`src/rtl/id_ex_stage_pkg.sv`:
```
// Shared encodings for the ID/EX pipeline stage: ALU op codes, result-source
// codes, forwarding select codes and register index width.
package id_ex_stage_pkg;

    localparam int REG_IDX_W = 5;

    typedef enum logic [2:0] {
        ALU_ADD = 3'b000,
        ALU_SUB = 3'b001,
        ALU_AND = 3'b010,
        ALU_OR  = 3'b011,
        ALU_SLT = 3'b101
    } alu_op_e;

    typedef enum logic [1:0] {
        RES_ALU  = 2'b00,
        RES_LOAD = 2'b01,
        RES_PC4  = 2'b10
    } result_src_e;

    typedef enum logic [1:0] {
        FWD_NONE = 2'b00,
        FWD_WB   = 2'b01,
        FWD_MEM  = 2'b10
    } fwd_sel_e;

    // x0 is hardwired to zero, so a write to it must never be forwarded.
    function automatic logic fwd_hit(input logic                 reg_write,
                                     input logic [REG_IDX_W-1:0] rd,
                                     input logic [REG_IDX_W-1:0] rs);
        return reg_write && (rd != '0) && (rd == rs);
    endfunction

endpackage

```
`src/rtl/id_ex_stage_forward_unit.sv`:
```
// Operand forwarding select: memory stage wins over writeback when both
// hold the register an execute-stage source needs.
module forward_unit
    import id_ex_stage_pkg::*;
(
    input  logic [REG_IDX_W-1:0] Rs1_E,
    input  logic [REG_IDX_W-1:0] Rs2_E,
    input  logic [REG_IDX_W-1:0] Rd_M,
    input  logic [REG_IDX_W-1:0] Rd_W,
    input  logic                 RegWrite_M,
    input  logic                 RegWrite_W,
    output logic [1:0]           ForwardA,
    output logic [1:0]           ForwardB
);

    always_comb begin
        ForwardA = FWD_NONE;
        if (fwd_hit(RegWrite_M, Rd_M, Rs1_E))
            ForwardA = FWD_MEM;
        else if (fwd_hit(RegWrite_W, Rd_W, Rs1_E))
            ForwardA = FWD_WB;
    end

    always_comb begin
        ForwardB = FWD_NONE;
        if (fwd_hit(RegWrite_M, Rd_M, Rs2_E))
            ForwardB = FWD_MEM;
        else if (fwd_hit(RegWrite_W, Rd_W, Rs2_E))
            ForwardB = FWD_WB;
    end

endmodule

```
`src/rtl/id_ex_stage.sv`:
```
// ID/EX pipeline register with operand forwarding muxes and load-use hazard
// detection. Flush inserts a bubble and takes priority over stall.
module id_ex_stage
    import id_ex_stage_pkg::*;
#(
    parameter int width = 32
) (
    input  logic                 clk,
    input  logic                 rst_n,
    input  logic                 stall,
    input  logic                 flush,
    input  logic                 valid_D,
    input  logic [width-1:0]     RD1_D,
    input  logic [width-1:0]     RD2_D,
    input  logic [width-1:0]     ImmExt_D,
    input  logic [REG_IDX_W-1:0] Rs1_D,
    input  logic [REG_IDX_W-1:0] Rs2_D,
    input  logic [REG_IDX_W-1:0] Rd_D,
    input  logic                 AluSrc_D,
    input  logic [2:0]           AluControl_D,
    input  logic                 RegWrite_D,
    input  logic                 MemWrite_D,
    input  logic [1:0]           ResultSrc_D,
    input  logic [width-1:0]     ALUResult_M,
    input  logic [REG_IDX_W-1:0] Rd_M,
    input  logic                 RegWrite_M,
    input  logic [width-1:0]     Result_W,
    input  logic [REG_IDX_W-1:0] Rd_W,
    input  logic                 RegWrite_W,
    output logic [width-1:0]     SrcA_E,
    output logic [width-1:0]     SrcB_E,
    output logic [2:0]           AluControl_E,
    output logic [width-1:0]     WriteData_E,
    output logic [REG_IDX_W-1:0] Rd_E,
    output logic                 RegWrite_E,
    output logic                 MemWrite_E,
    output logic                 valid_E,
    output logic [1:0]           ResultSrc_E,
    output logic                 lwStall
);

    logic [width-1:0]     r_rd1;
    logic [width-1:0]     r_rd2;
    logic [width-1:0]     r_imm;
    logic [REG_IDX_W-1:0] r_rs1;
    logic [REG_IDX_W-1:0] r_rs2;
    logic [REG_IDX_W-1:0] r_rd;
    logic                 r_alu_src;
    logic [2:0]           r_alu_ctrl;
    logic                 r_reg_write;
    logic                 r_mem_write;
    logic [1:0]           r_result_src;
    logic                 r_valid;

    logic [1:0]           w_fwd_a;
    logic [1:0]           w_fwd_b;
    logic [width-1:0]     w_src_a;
    logic [width-1:0]     w_rs2_val;

    always_ff @(posedge clk or negedge rst_n) begin
        if (!rst_n) begin
            r_rd1        <= '0;
            r_rd2        <= '0;
            r_imm        <= '0;
            r_rs1        <= '0;
            r_rs2        <= '0;
            r_rd         <= '0;
            r_alu_src    <= 1'b0;
            r_alu_ctrl   <= '0;
            r_reg_write  <= 1'b0;
            r_mem_write  <= 1'b0;
            r_result_src <= '0;
            r_valid      <= 1'b0;
        end else if (flush) begin
            r_rd1        <= '0;
            r_rd2        <= '0;
            r_imm        <= '0;
            r_rs1        <= '0;
            r_rs2        <= '0;
            r_rd         <= '0;
            r_alu_src    <= 1'b0;
            r_alu_ctrl   <= '0;
            r_reg_write  <= 1'b0;
            r_mem_write  <= 1'b0;
            r_result_src <= '0;
            r_valid      <= 1'b0;
        end else if (!stall) begin
            r_rd1        <= RD1_D;
            r_rd2        <= RD2_D;
            r_imm        <= ImmExt_D;
            r_rs1        <= Rs1_D;
            r_rs2        <= Rs2_D;
            r_rd         <= Rd_D;
            r_alu_src    <= AluSrc_D;
            r_alu_ctrl   <= AluControl_D;
            r_reg_write  <= RegWrite_D;
            r_mem_write  <= MemWrite_D;
            r_result_src <= ResultSrc_D;
            r_valid      <= valid_D;
        end
    end

    forward_unit u_forward_unit (
        .Rs1_E      (r_rs1),
        .Rs2_E      (r_rs2),
        .Rd_M       (Rd_M),
        .Rd_W       (Rd_W),
        .RegWrite_M (RegWrite_M),
        .RegWrite_W (RegWrite_W),
        .ForwardA   (w_fwd_a),
        .ForwardB   (w_fwd_b)
    );

    // Select code 11 cannot occur; it falls back to the registered operand.
    always_comb begin
        w_src_a = r_rd1;
        case (w_fwd_a)
            FWD_WB:  w_src_a = Result_W;
            FWD_MEM: w_src_a = ALUResult_M;
            default: w_src_a = r_rd1;
        endcase
    end

    always_comb begin
        w_rs2_val = r_rd2;
        case (w_fwd_b)
            FWD_WB:  w_rs2_val = Result_W;
            FWD_MEM: w_rs2_val = ALUResult_M;
            default: w_rs2_val = r_rd2;
        endcase
    end

    assign SrcA_E       = w_src_a;
    assign WriteData_E  = w_rs2_val;
    assign SrcB_E       = r_alu_src ? r_imm : w_rs2_val;
    assign AluControl_E = r_alu_ctrl;
    assign Rd_E         = r_rd;
    assign RegWrite_E   = r_reg_write;
    assign MemWrite_E   = r_mem_write;
    assign valid_E      = r_valid;
    assign ResultSrc_E  = r_result_src;

    // Only reported upstream; the hazard controller does the stall/flush.
    assign lwStall = r_valid && valid_D && (r_result_src == RES_LOAD) &&
                     (r_rd != '0) && ((r_rd == Rs1_D) || (r_rd == Rs2_D));

endmodule

```
`config.mk`:
```
export PLATFORM = asap7
export DESIGN_NAME = id_ex_stage
export DESIGN_NICKNAME = d
export VERILOG_FILES = /design/src/rtl/id_ex_stage_pkg.sv /design/src/rtl/id_ex_stage_forward_unit.sv /design/src/rtl/id_ex_stage.sv
export SDC_FILE = /design/constraint.sdc
export NUM_CORES = 1
export LEC_CHECK = 0
export BUFFER_PORTS_ARGS = -buffer_cell BUFx2_ASAP7_75t_R
export CAP_MARGIN = 0
export CORE_MARGIN = 3
export CORE_UTILIZATION = 41
export CORNER = WC
export CTS_BUF_LIST = BUFx16f_ASAP7_75t_R
export DETAILED_ROUTE_END_ITERATION = 16
export PLACE_DENSITY = 0.76
export SYNTH_ARGS = -nofsm -noshare
export SYNTH_HDL_FRONTEND = slang
export SYNTH_SLANG_ARGS = --single-unit
export TNS_END_PERCENT = 20
```
`constraint.sdc`:
```
# times in ps, capacitances in fF
create_clock -name clk -period 510 [get_ports clk]
set_input_delay 25.5 -clock clk [delete_from_list [all_inputs] [get_ports clk]]
set_output_delay 25.5 -clock clk [all_outputs]
set_load 1 [all_outputs]
```
Word level (Yosys, flattened, before mapping)
Cells that the tools add are included.
{"block": "classes", "n_eq_ne": 12, "muxes": 31, "reduce_logical": 14}
{"op": "32-bit two-way mux", "count": 7}
{"op": "32-bit case mux with 2 select lines", "count": 2}
{"op": "5-bit equality test", "count": 6}
{"op": "5-bit two-way mux", "count": 6}
{"op": "5-bit nonzero test", "count": 3}
{"op": "1-bit logical AND", "count": 10}
{"op": "1-bit two-way mux", "count": 10}
{"op": "2-bit two-way mux", "count": 4}
{"op": "2-bit by 1-bit equality test with 1-bit output, second input constant", "count": 3}
{"op": "3-bit two-way mux", "count": 2}
{"op": "2-bit equality test, second input constant", "count": 2}
{"op": "2-bit by 1-bit inequality test with 1-bit output, second input constant", "count": 1}
{"op": "1-bit logical OR", "count": 1}
{"block": "word_totals", "regBits": 120, "in_bits": 200, "out_inout_bits": 110, "word_cells": 69}

Longest topological paths before layout
Gate-level depths: netlist of run 1.
{"block": "depth", "word_depth": 8, "ltp_mapped": 7, "ltp_nobuf": 5}

Hierarchy
From an unflattened synthesis of run 1, not the netlist that was laid out.
{"block": "hier_totals", "cells_unflattened": 852, "hier_area_um2": 118.492}
{"module": "id_ex_stage", "instances": 1, "cells_per_inst": 819, "area_per_inst_um2": 113.330}
{"module": "forward_unit", "instances": 1, "cells_per_inst": 33, "area_per_inst_um2": 5.161}

Worst setup path before layout of run 1
No wires, ideal clock.
{"block": "synth_timing", "path_type": "flip-flop to output port", "startpoint": "reg r_rs2[3]", "endpoint": "out SrcB_E[10]", "arrival_time_ps": 407.1, "t_required_ps": 484.5, "slack_ps": 77.4, "stages_incl_launch_ff": 8, "path_cell_list": "DFFASRHQNx1 -> XNOR2x1 -> OR5x1 -> BUFx3 -> OR2x6 -> BUFx6f -> OA21x2 -> AO21x2"}
{"block": "synth_between", "elab_chain_cells": 7, "elab_cells_between_ends": 10, "cone_classes": "4 x eq/ne; 4 x mux; 2 x reduce/logical"}
{"element": "from (decl)", "line_no": "id_ex_stage.sv:46", "source": "logic [REG_IDX_W-1:0] r_rs2;"}
{"element": "from (signal assigned)", "line_no": "id_ex_stage.sv:92", "source": "r_rs2 <= Rs2_D;"}
{"element": "5-bit equality test", "line_no": "id_ex_stage_pkg.sv:31", "source": "return reg_write && (rd != '0) && (rd == rs);"}
{"element": "1-bit logical AND", "line_no": "id_ex_stage_pkg.sv:31"}
{"element": "1-bit two-way mux", "line_no": "id_ex_stage_forward_unit.sv:28", "source": "else if (fwd_hit(RegWrite_W, Rd_W, Rs2_E))"}
{"element": "2-bit two-way mux *", "line_no": "id_ex_stage_forward_unit.sv:26", "source": "if (fwd_hit(RegWrite_M, Rd_M, Rs2_E))"}
{"element": "2-bit equality test / 2-bit by 1-bit equality test with 1-bit output (equally long branches)", "line_no": "id_ex_stage.sv:126", "source": "case (w_fwd_b)"}
{"element": "32-bit case mux with 2 select lines *", "line_no": "id_ex_stage.sv:126"}
{"element": "32-bit two-way mux *", "line_no": "id_ex_stage.sv:135", "source": "assign SrcB_E = r_alu_src ? r_imm : w_rs2_val;"}
{"element": "to (decl)", "line_no": "id_ex_stage.sv:31", "source": "output logic [width-1:0] SrcB_E,"}
Every way passes the cells marked *; elsewhere a longest branch is shown, timed or not.

Final worst setup path of run 1
{"block": "layout_timing", "startpoint": "reg r_rs2[2]", "endpoint": "out SrcB_E[22]"}
Same word-level chain as after synthesis.

==> flow_metrics.env, run 1 <==
export IMPL_status="complete, but fails checks"
export IMPL_violations="negative hold slack, negative setup slack"
export IMPL_route_m3_wl_mm=1.96
export IMPL_synth_commonest_cells="AOI21x1, NAND2x1, DFFASRHQNx1"
export IMPL_cts_tree="done"
export IMPL_irDropWorstVdd_mv=2.96
export IMPL_utilization_pct=57.7
export IMPL_num_nets_final=1747
export IMPL_first_pass_iters=4
export IMPL_grt_pass1_vias=10892
export IMPL_synth_top_area_cell="DFFASRHQNx1"
export IMPL_die_y_um=23.9
export IMPL_dr_wl_m4_um=650
export IMPL_synth_area_per_cell_um2=0.130
export IMPL_htreeDepth=4
export IMPL_cts_root_buf="BUFx16f"
export IMPL_total_power_mw=0.678
export IMPL_fin_crit_ps=567
export IMPL_rows=65
export IMPL_crit_arrival_ps=541
export IMPL_fmax_mhz=1760
export IMPL_ys_flop_type="DFFASRHQNx1"
export IMPL_critPathLaunchType="register"
export IMPL_crit_type="register to output pin"
export IMPL_dp_cells=1510
export IMPL_ys_warn_count=1
export IMPL_antenna_left=0
export IMPL_hp_class="input port to register"
export IMPL_cap_viol_max_count=0
export IMPL_drive_gt1_share_pct=49.6
export IMPL_async_reset_ff_share_pct=100
export IMPL_fillerInstances=1567
export IMPL_hold_violations=1
export IMPL_p_leak_nw=2090
export IMPL_tns_ps=-4177
export IMPL_setup_slack_ps=-56.9
export IMPL_via_per_inst=7.05
export IMPL_rsz0062_at_grt="yes"
export IMPL_syn_inst=1006
export IMPL_fin_crit_sh_pct=111
export IMPL_netlist_area_leader_share_pct=34.7
export IMPL_skew_ps=0
export IMPL_wl_per_cell_um=2.77
export IMPL_cp_required_ps=485
export IMPL_numCtsBuffers=17
export IMPL_p_per_area_mw_per_mm2=3760
export IMPL_grt_pass1_wl_mm=6.63
export IMPL_finalSetupViolCount=96
export IMPL_timing_hold_ws_ps=-0.906
export IMPL_seq_area_um2=45.5
export IMPL_worst_pin_slew_ps=237
export IMPL_cts_sinks=120
export IMPL_slew_headroom_pct=26.0
export IMPL_diodes=0
export IMPL_grt_max_degree=76
export IMPL_track_usage_pct=9.55
export IMPL_worstPathMaxFanout=32
export IMPL_cts_max_path_buffers=2
export IMPL_wl_m2_mm=1.51
export IMPL_hpwl_mm=3.66
export IMPL_portBuffers=309
export IMPL_vias=11911
export IMPL_ios=310
export IMPL_chipWidth_um=23.9
export IMPL_synthTopCellsByArea="DFFASRHQNx1, AOI21x1, NAND2x1, OR2x2, OA21x2"
export IMPL_cp_end_kind="output pin"
export IMPL_worstPathCellList="XNOR2x1 -> OR5x2 -> NOR2x1 -> BUFx10 -> AO221x1 -> AO21x2 -> BUFx2"
export IMPL_seq_area_frac_synth_pct=34.7
export IMPL_yosysMostFrequentCell="AOI21x1"
export IMPL_stdcell_count=1690
export IMPL_synthToLayoutAreaGrowth_pct=37.6
export IMPL_placed_area_um2=159
export IMPL_drtIter0Drc=387
export IMPL_routed_wl_mm=4.68
export IMPL_dieArea_um2=570
export IMPL_max_stage_delay_ps=114
export IMPL_core_area_um2=313
export IMPL_ys_types=29
export IMPL_final_max_slew_violation_count=0
export IMPL_drc=0
export IMPL_clk_latency_ps=84
export IMPL_final_cell_area_um2=180
export IMPL_preCtsSetupSlack_ps=17.3
export IMPL_gp_congestion=0.579
export IMPL_ys_seq_elements=120
export IMPL_worst_path_max_delay_cell="OR5x2"
export IMPL_overflow=0
export IMPL_multi_input_area_um2=76.3
export IMPL_syn_area_um2=131
export IMPL_start_util_pct=41.9
export IMPL_clk_pin_slew_ps=17
[state kept, by name (all words and copies together) (netlist names)]
signal	cells
r_rs1	5
r_alu_src	1
Rd_E	5
RegWrite_E	1
MemWrite_E	1
ResultSrc_E	2
valid_E	1
r_rs2	5
r_rd2	32
r_imm	32
r_rd1	32
AluControl_E	3
[per-layer routing]
metal / part of all wire [%] / GRT usage, % / vias to the layer above
M1: - / - / 4365
M2: 32 / 19.5 / 6305
M3: 42 / 16.8 / 984
M4: 14 / 4.42 / 253
M5: 12 / 6.63 / 4
M6: 0 / 0 / 0
M7: 0 / 0 / -
[critical path: cells and delay by family (launching register included)]
| kind | cells | cell delay [ps] |
|---|---|---|
| DFF | 1 | 101 |
| AOI/OAI and AO/OA | 2 | 90 |
| and+or+nand+nor | 2 | 142 |
| xor gates and xnor gates | 1 | 40 |
| buffers and inverters | 2 | 78 |
[cell usage in the layout, fill, tap and decap left out, types with 33 or more instances in the layout]
| cell | Yosys | routed |
|---|---|---|
| NOR2x1 | 36 | 36 |
| AO21x1 | 35 | 35 |
| NAND2x1 | 149 | 149 |
| OR2x2 | 90 | 90 |
| OA21x2 | 65 | 65 |
| INVx1 | 47 | 46 |
| AND2x2 | 34 | 34 |
| AND4x1 | 33 | 33 |
| DFFASRHQNx1 | 120 | 120 |
| BUFx3 | 9 | 72 |
| BUFx2 | 77 | 388 |
| OR3x1 | 49 | 49 |
| TIEHIx1 | 1 | 120 |
| AOI21x1 | 151 | 151 |
[layout make-up]
cell class              instances  area share [%]
repair buffers                495            22.1
well taps                     130            2.10
inverters                      47            1.16
flip-flops and latches        120            25.2
clock buffers                  17            3.02
multi-input cells             746            42.3
clock inverters                15            1.17
tie cells                     120            2.91
[cell families (layout without fill, tap and decap cells)]
kind of cell	count (synthesis)	after routing	synth area share (%)
flip-flops	120	120	34.7
AND/OR/NAND/NOR	405	405	27.9
XOR/XNOR	28	28	3.48
buffers and inverters	139	574	7.12
AO/OA/AOI/OAI	313	313	26.8
other	1	120	0.0334
[final timing paths]
| path | endpoint | slack (ps) | startpoint | cells after the start |
|---|---|---|---|---|
| worst max register to register | r_alu_src$_DFFE_PN0P_ | 253 | r_alu_src$_DFFE_PN0P_ | 3 |
| worst min-delay path | MemWrite_E$_DFFE_PN0P_ | -0.9 | flush | 2 |
| worst max-delay path | SrcB_E[22] | -57 | r_rs2[2]$_DFFE_PN0P_ | 7 |
| worst min register to register | r_imm[7]$_DFFE_PN0P_ | 109 | r_imm[7]$_DFFE_PN0P_ | 2 |
| min in group asynchronous | r_imm[0]$_DFFE_PN0P_ | 14 | rst_n | 4 |
| max in group asynchronous | r_rd1[9]$_DFFE_PN0P_ | 353 | rst_n | 5 |
[what timing repair did]
item,in CTS,in global routing
hold endpoints to repair,180,26
cloned,1,0
setup buffers,3,0
setup endpoints to repair,96,96
gates resized for setup,101,10
hold buffers,141,2
pin swaps,30,9
[where the power goes]
part	leakage (nW)	switching [mW]	internal, mW
clock network	145	0.123	0.192
registers	243	0.00850	0.157
logic	1700	0.0945	0.102
total	2090	0.226	0.451
(Power assumes the default switching activity.)
==> run 2, diff against run 1 <==
- MAX_ROUTING_LAYER: unset -> M5
==> flow_metrics.env, run 2 (same netlist as run 1, synthesis figures left out) <==
export IMPL_max_stage_delay_ps=110
export IMPL_cp_required_ps=485
export IMPL_cts_sinks=120
export IMPL_ios=310
export IMPL_multi_input_area_um2=76.3
export IMPL_antenna_left=0
export IMPL_track_usage_pct=12.4
export IMPL_num_nets_final=1735
export IMPL_htreeDepth=4
export IMPL_final_common_cell="BUFx2"
export IMPL_status="complete, but fails checks"
export IMPL_reg_top3="r_imm: 32 flops, r_rd1: 32 flops, r_rd2: 32 flops"
export IMPL_regToRegStartpoint="r_alu_src$_DFFE_PN0P_"
export IMPL_portBuffers=309
export IMPL_final_max_slew_violation_count=0
export IMPL_setup_slack_ps=-51.4
export IMPL_drive_gt1_share_pct=49.2
export IMPL_hold_depth=4
export IMPL_worstPathCellList="XNOR2x1 -> OR5x1 -> BUFx6f -> OR3x1 -> AND2x2 -> AO21x2 -> BUFx3"
export IMPL_die_y_um=23.9
export IMPL_rsz0062_at_grt="yes"
export IMPL_drtIter0Drc=333
export IMPL_crit_family="simple AND/OR/NAND/NOR gates"
export IMPL_via_per_inst=6.96
export IMPL_tns_ps=-3118
export IMPL_crit_type="register to output pin"
export IMPL_reg2reg_to="r_alu_src$_DFFE_PN0P_"
export IMPL_layout_common_cells="BUFx2, AOI21x1, NAND2x1"
export IMPL_p_per_area_mw_per_mm2=3770
export IMPL_diodes=0
export IMPL_hold_violations=0
export IMPL_synthToLayoutAreaGrowth_pct=36.0
export IMPL_critPathLaunchType="register"
export IMPL_grt_max_degree=60
export IMPL_cp_num_buf_inv=2
export IMPL_vias=11683
export IMPL_fmax_mhz=1780
export IMPL_wl_per_cell_um=2.76
export IMPL_hold_path_endpoint="r_imm[4]$_DFFE_PN0P_"
export IMPL_worstPathMaxFanout=11
export IMPL_drc=0
export IMPL_cts_tree="done"
export IMPL_skew_ps=0
export IMPL_seq_area_um2=45.5
export IMPL_start_util_pct=41.9
export IMPL_preCtsSetupSlack_ps=19.1
export IMPL_numCtsBuffers=17
export IMPL_gp_congestion=0.640
export IMPL_cp_end_kind="output pin"
export IMPL_clk_pin_slew_ps=19
export IMPL_hpwl_mm=3.66
export IMPL_reg2reg_depth=2
export IMPL_worst_path_max_delay_cell="DFFASRHQNx1"
export IMPL_fin_crit_ps=561
export IMPL_clk_latency_ps=83
export IMPL_cap_viol_max_count=0
export IMPL_chipWidth_um=23.9
export IMPL_grt_pass1_wl_mm=6.68
export IMPL_cts_max_path_buffers=2
export IMPL_slew_headroom_pct=32.4
export IMPL_violations="negative setup slack"
export IMPL_worstHoldStart="ImmExt_D[4]"
export IMPL_hp_class="input port to register"
export IMPL_p_leak_nw=2020
export IMPL_overflow=0
export IMPL_cts_root_buf="BUFx16f"
export IMPL_crit_arrival_ps=536
export IMPL_grt_pass1_vias=10807
export IMPL_first_pass_iters=4
export IMPL_finalSetupViolCount=96
export IMPL_worst_pin_slew_ps=216
export IMPL_routed_wl_mm=4.63
export IMPL_fillerInstances=1606
export IMPL_fin_crit_sh_pct=110
export IMPL_irDropWorstVdd_mv=2.80
export IMPL_rows=65
export IMPL_core_area_um2=313
export IMPL_timing_reg2reg_setup_slack_ps=231
export IMPL_dieArea_um2=570
## run 2: final cells by class
type                       count  share of cell area, %
timing repair buffer         483                   21.2
clock buffer                  17                   3.06
clock inverter                15                   1.17
tie                          120                   2.94
sequential                   120                   25.5
multi-input combinational    746                   42.8
inverter                      47                   1.18
tap                          130                   2.13
## run 2: tightest hold or removal path: stages
cell	delay (ps)
BUFx2	24
BUFx2	27
NAND2x1	18
AOI21x1	14
## run 2: routing by layer
metal	up-vias	track usage [%]	wire (um)
M1	4343	-	-
M2	6230	20.1	1580
M3	874	17.6	2010
M4	236	3.94	570
M5	0	5.54	473
M6	0	-	0
M7	-	-	0
## run 2: how the worst max path moves through the flow
stage | from | to | slack, ps | cells after the start
4_1_cts | r_rs2[2]$_DFFE_PN0P_ | SrcB_E[8] | -52 | 7
6_report | r_rs2[2]$_DFFE_PN0P_ | SrcB_E[22] | -51 | 7
3_3_place_gp | r_rs2[2]$_DFFE_PN0P_ | SrcB_E[16] | 27 | 7
2_1_floorplan | r_rs2[3]$_DFFE_PN0P_ | SrcB_E[10] | 77 | 7
3_5_place_dp | r_rs2[2]$_DFFE_PN0P_ | SrcB_E[8] | 19 | 7
5_1_grt | r_rs2[2]$_DFFE_PN0P_ | SrcB_E[22] | -62 | 7
## run 2: report_power, final
part / switching [mW] / internal (mW)
Sequential: 0.00906 / 0.157
Combinational: 0.0928 / 0.0972
Clock: 0.123 / 0.192
Total: 0.225 / 0.446
## run 2: per-stage QoR
stage / cell area [um2] / power, mW / hold WS [ps] / utilization [%] / std cells
2_1_floorplan: 136 / 0.277 / -2.75 / - / 1125
3_3_place_gp: 159 / 0.339 / 60.7 / 50.9 / 1508
3_5_place_dp: 159 / 0.340 / 62.0 / 50.9 / 1508
4_1_cts: 178 / 0.674 / 0.00230 / 56.9 / 1677
5_1_grt: 178 / 0.695 / 2.34 / 57.0 / 1678
6_report: 178 / 0.673 / 3.21 / 57.0 / 1678
## run 2: repair_timing
action | in CTS | in global routing
pin swaps | 19 | 5
hold endpoints to repair | 181 | 0
endpoints found under the setup margin | 96 | 96
hold buffers | 137 | 0
gates cloned | 0 | 0
setup buffers | 0 | 1
resized for setup | 64 | 11
==> run 3, diff against run 2 <==
- clock period: 510 -> 660 ps (I/O delays scaled with it)
==> flow_metrics.env, run 3 (same netlist as run 1, synthesis figures left out) <==
export IMPL_status="complete, no violations"
export IMPL_track_usage_pct=12.4
export IMPL_portBuffers=309
export IMPL_p_per_area_mw_per_mm2=2920
export IMPL_gp_congestion=0.627
export IMPL_cts_tree="done"
export IMPL_fillerInstances=1639
export IMPL_reg2reg_to="r_alu_src$_DFFE_PN0P_"
export IMPL_rsz0062_at_grt="no"
export IMPL_via_per_inst=7.07
export IMPL_cts_max_path_buffers=2
export IMPL_cts_sinks=120
export IMPL_final_cell_area_um2=173
export IMPL_worstHoldStart="Rd_D[4]"
export IMPL_final_common_cell="BUFx2"
export IMPL_cp_num_buf_inv=2
export IMPL_crit_top_cell="BUFx2"
export IMPL_crit_family="simple AND/OR/NAND/NOR gates"
export IMPL_synthToLayoutAreaGrowth_pct=32.1
export IMPL_grt_pass1_wl_mm=6.64
export IMPL_regToRegStartpoint="r_alu_src$_DFFE_PN0P_"
export IMPL_dp_cells=1497
export IMPL_drive_gt1_share_pct=48.1
export IMPL_reg_top3="r_imm: 32 flops, r_rd1: 32 flops, r_rd2: 32 flops"
export IMPL_hp_class="input port to register"
export IMPL_wl_per_cell_um=2.80
export IMPL_tns_ps=0
export IMPL_crit_arrival_ps=607
export IMPL_final_max_slew_violation_count=0
export IMPL_crit_type="register to output pin"
export IMPL_hold_depth=4
export IMPL_vias=11658
export IMPL_drc=0
export IMPL_finalSetupViolCount=0
export IMPL_clk_latency_ps=83
export IMPL_placed_area_um2=158
export IMPL_first_pass_iters=4
export IMPL_hold_violations=0
export IMPL_hold_path_endpoint="Rd_E[4]$_DFFE_PN0P_"
export IMPL_seq_area_um2=45.5
export IMPL_numCtsBuffers=17
export IMPL_worstPathMaxFanout=32
export IMPL_routed_wl_mm=4.61
export IMPL_dieArea_um2=570
export IMPL_cp_required_ps=627
export IMPL_die_y_um=23.9
export IMPL_multi_input_area_um2=76.2
export IMPL_worstPathCellList="XNOR2x1 -> OR5x1 -> BUFx2 -> OR2x6 -> OA21x2 -> AO21x2 -> BUFx2"
export IMPL_clk_pin_slew_ps=17
export IMPL_cts_setup_buffers=0
export IMPL_fmax_mhz=1560
export IMPL_grt_max_degree=66
export IMPL_overflow=0
export IMPL_critPathLaunchType="register"
export IMPL_slew_headroom_pct=18.3
export IMPL_skew_ps=0
export IMPL_htreeDepth=4
export IMPL_worst_path_max_delay_cell="DFFASRHQNx1"
export IMPL_worst_pin_slew_ps=261
export IMPL_p_leak_nw=1890
export IMPL_core_area_um2=313
export IMPL_rows=65
export IMPL_irDropWorstVdd_mv=2.11
export IMPL_cap_viol_max_count=0
export IMPL_start_util_pct=41.9
export IMPL_reg2reg_depth=3
export IMPL_diodes=0
export IMPL_chipWidth_um=23.9
export IMPL_num_nets_final=1706
export IMPL_timing_reg2reg_setup_slack_ps=389
export IMPL_fin_crit_sh_pct=97.0
export IMPL_max_stage_delay_ps=116
export IMPL_antenna_left=0
export IMPL_cp_end_kind="output pin"
export IMPL_stdcell_count=1649
export IMPL_layout_common_cells="BUFx2, AOI21x1, NAND2x1"
export IMPL_cts_root_buf="BUFx16f"
export IMPL_ios=310
export IMPL_fin_crit_ps=640
export IMPL_drtIter0Drc=402
export IMPL_hpwl_mm=3.70
export IMPL_grt_pass1_vias=10719
## run 3: cell count changes in the layout (fill, tap and decap cells not counted), moves of 3 or more
cell and change:
BUFx2 +41, BUFx3 -55, BUFx6f -12, CKINVDCx5p33 -3, INVx4 +4
## run 3: routing by layer
metal	wire length, um	vias up	global-route usage (%)
M1	-	4287	-
M2	1560	6197	20.1
M3	1980	907	17.3
M4	589	267	3.76
M5	490	0	5.73
M6	0	0	-
M7	0	-	-
## run 3: through the flow
step,power [mW],hold WS [ps],setup WS [ps],util (%)
after floorplan,0.215,4.75,220,-
after global placement,0.261,68.2,125,50.4
after detailed placement,0.262,69.4,121,50.4
after CTS,0.507,0.471,29.0,55.4
after global routing,0.521,6.40,3.29,55.4
final,0.506,6.86,19.6,55.4
## run 3: worst max path at each step
stage                              start             end  depth (start not counted)
global route        r_rs2[3]$_DFFE_PN0P_      SrcB_E[15]                          7
global placement    r_rs2[1]$_DFFE_PN0P_  WriteData_E[9]                          7
floorplan           r_rs2[3]$_DFFE_PN0P_      SrcB_E[10]                          7
finish              r_rs2[3]$_DFFE_PN0P_      SrcB_E[17]                          7
CTS                 r_rs2[3]$_DFFE_PN0P_      SrcB_E[17]                          7
detailed placement  r_rs2[3]$_DFFE_PN0P_      SrcB_E[17]                          7
## run 3: worst reg2reg max path, stage delays in order, from the launching register on
cell	delay, ps
DFFASRHQNx1	91
BUFx2	75
OR2x2	53
AOI21x1	18
## run 3: layout make-up
class	instances	area share, %
tap	130	2.19
timing repair buffer	454	19.4
tie	120	3.03
inverter	47	1.21
clock buffer	17	3.15
sequential	120	26.3
multi-input combinational	746	44.0
clock inverter	15	0.741
## run 3: where the power goes
| part | switching (mW) | leakage (nW) | internal, mW |
|---|---|---|---|
| clock | 0.0886 | 141 | 0.146 |
| sequential | 0.00669 | 243 | 0.121 |
| combinational | 0.0711 | 1510 | 0.0700 |
## run 3: repair_timing
item | in CTS | in global routing
resized for setup | 0 | 0
hold buffers | 119 | 1
hold endpoints to repair | 182 | 2
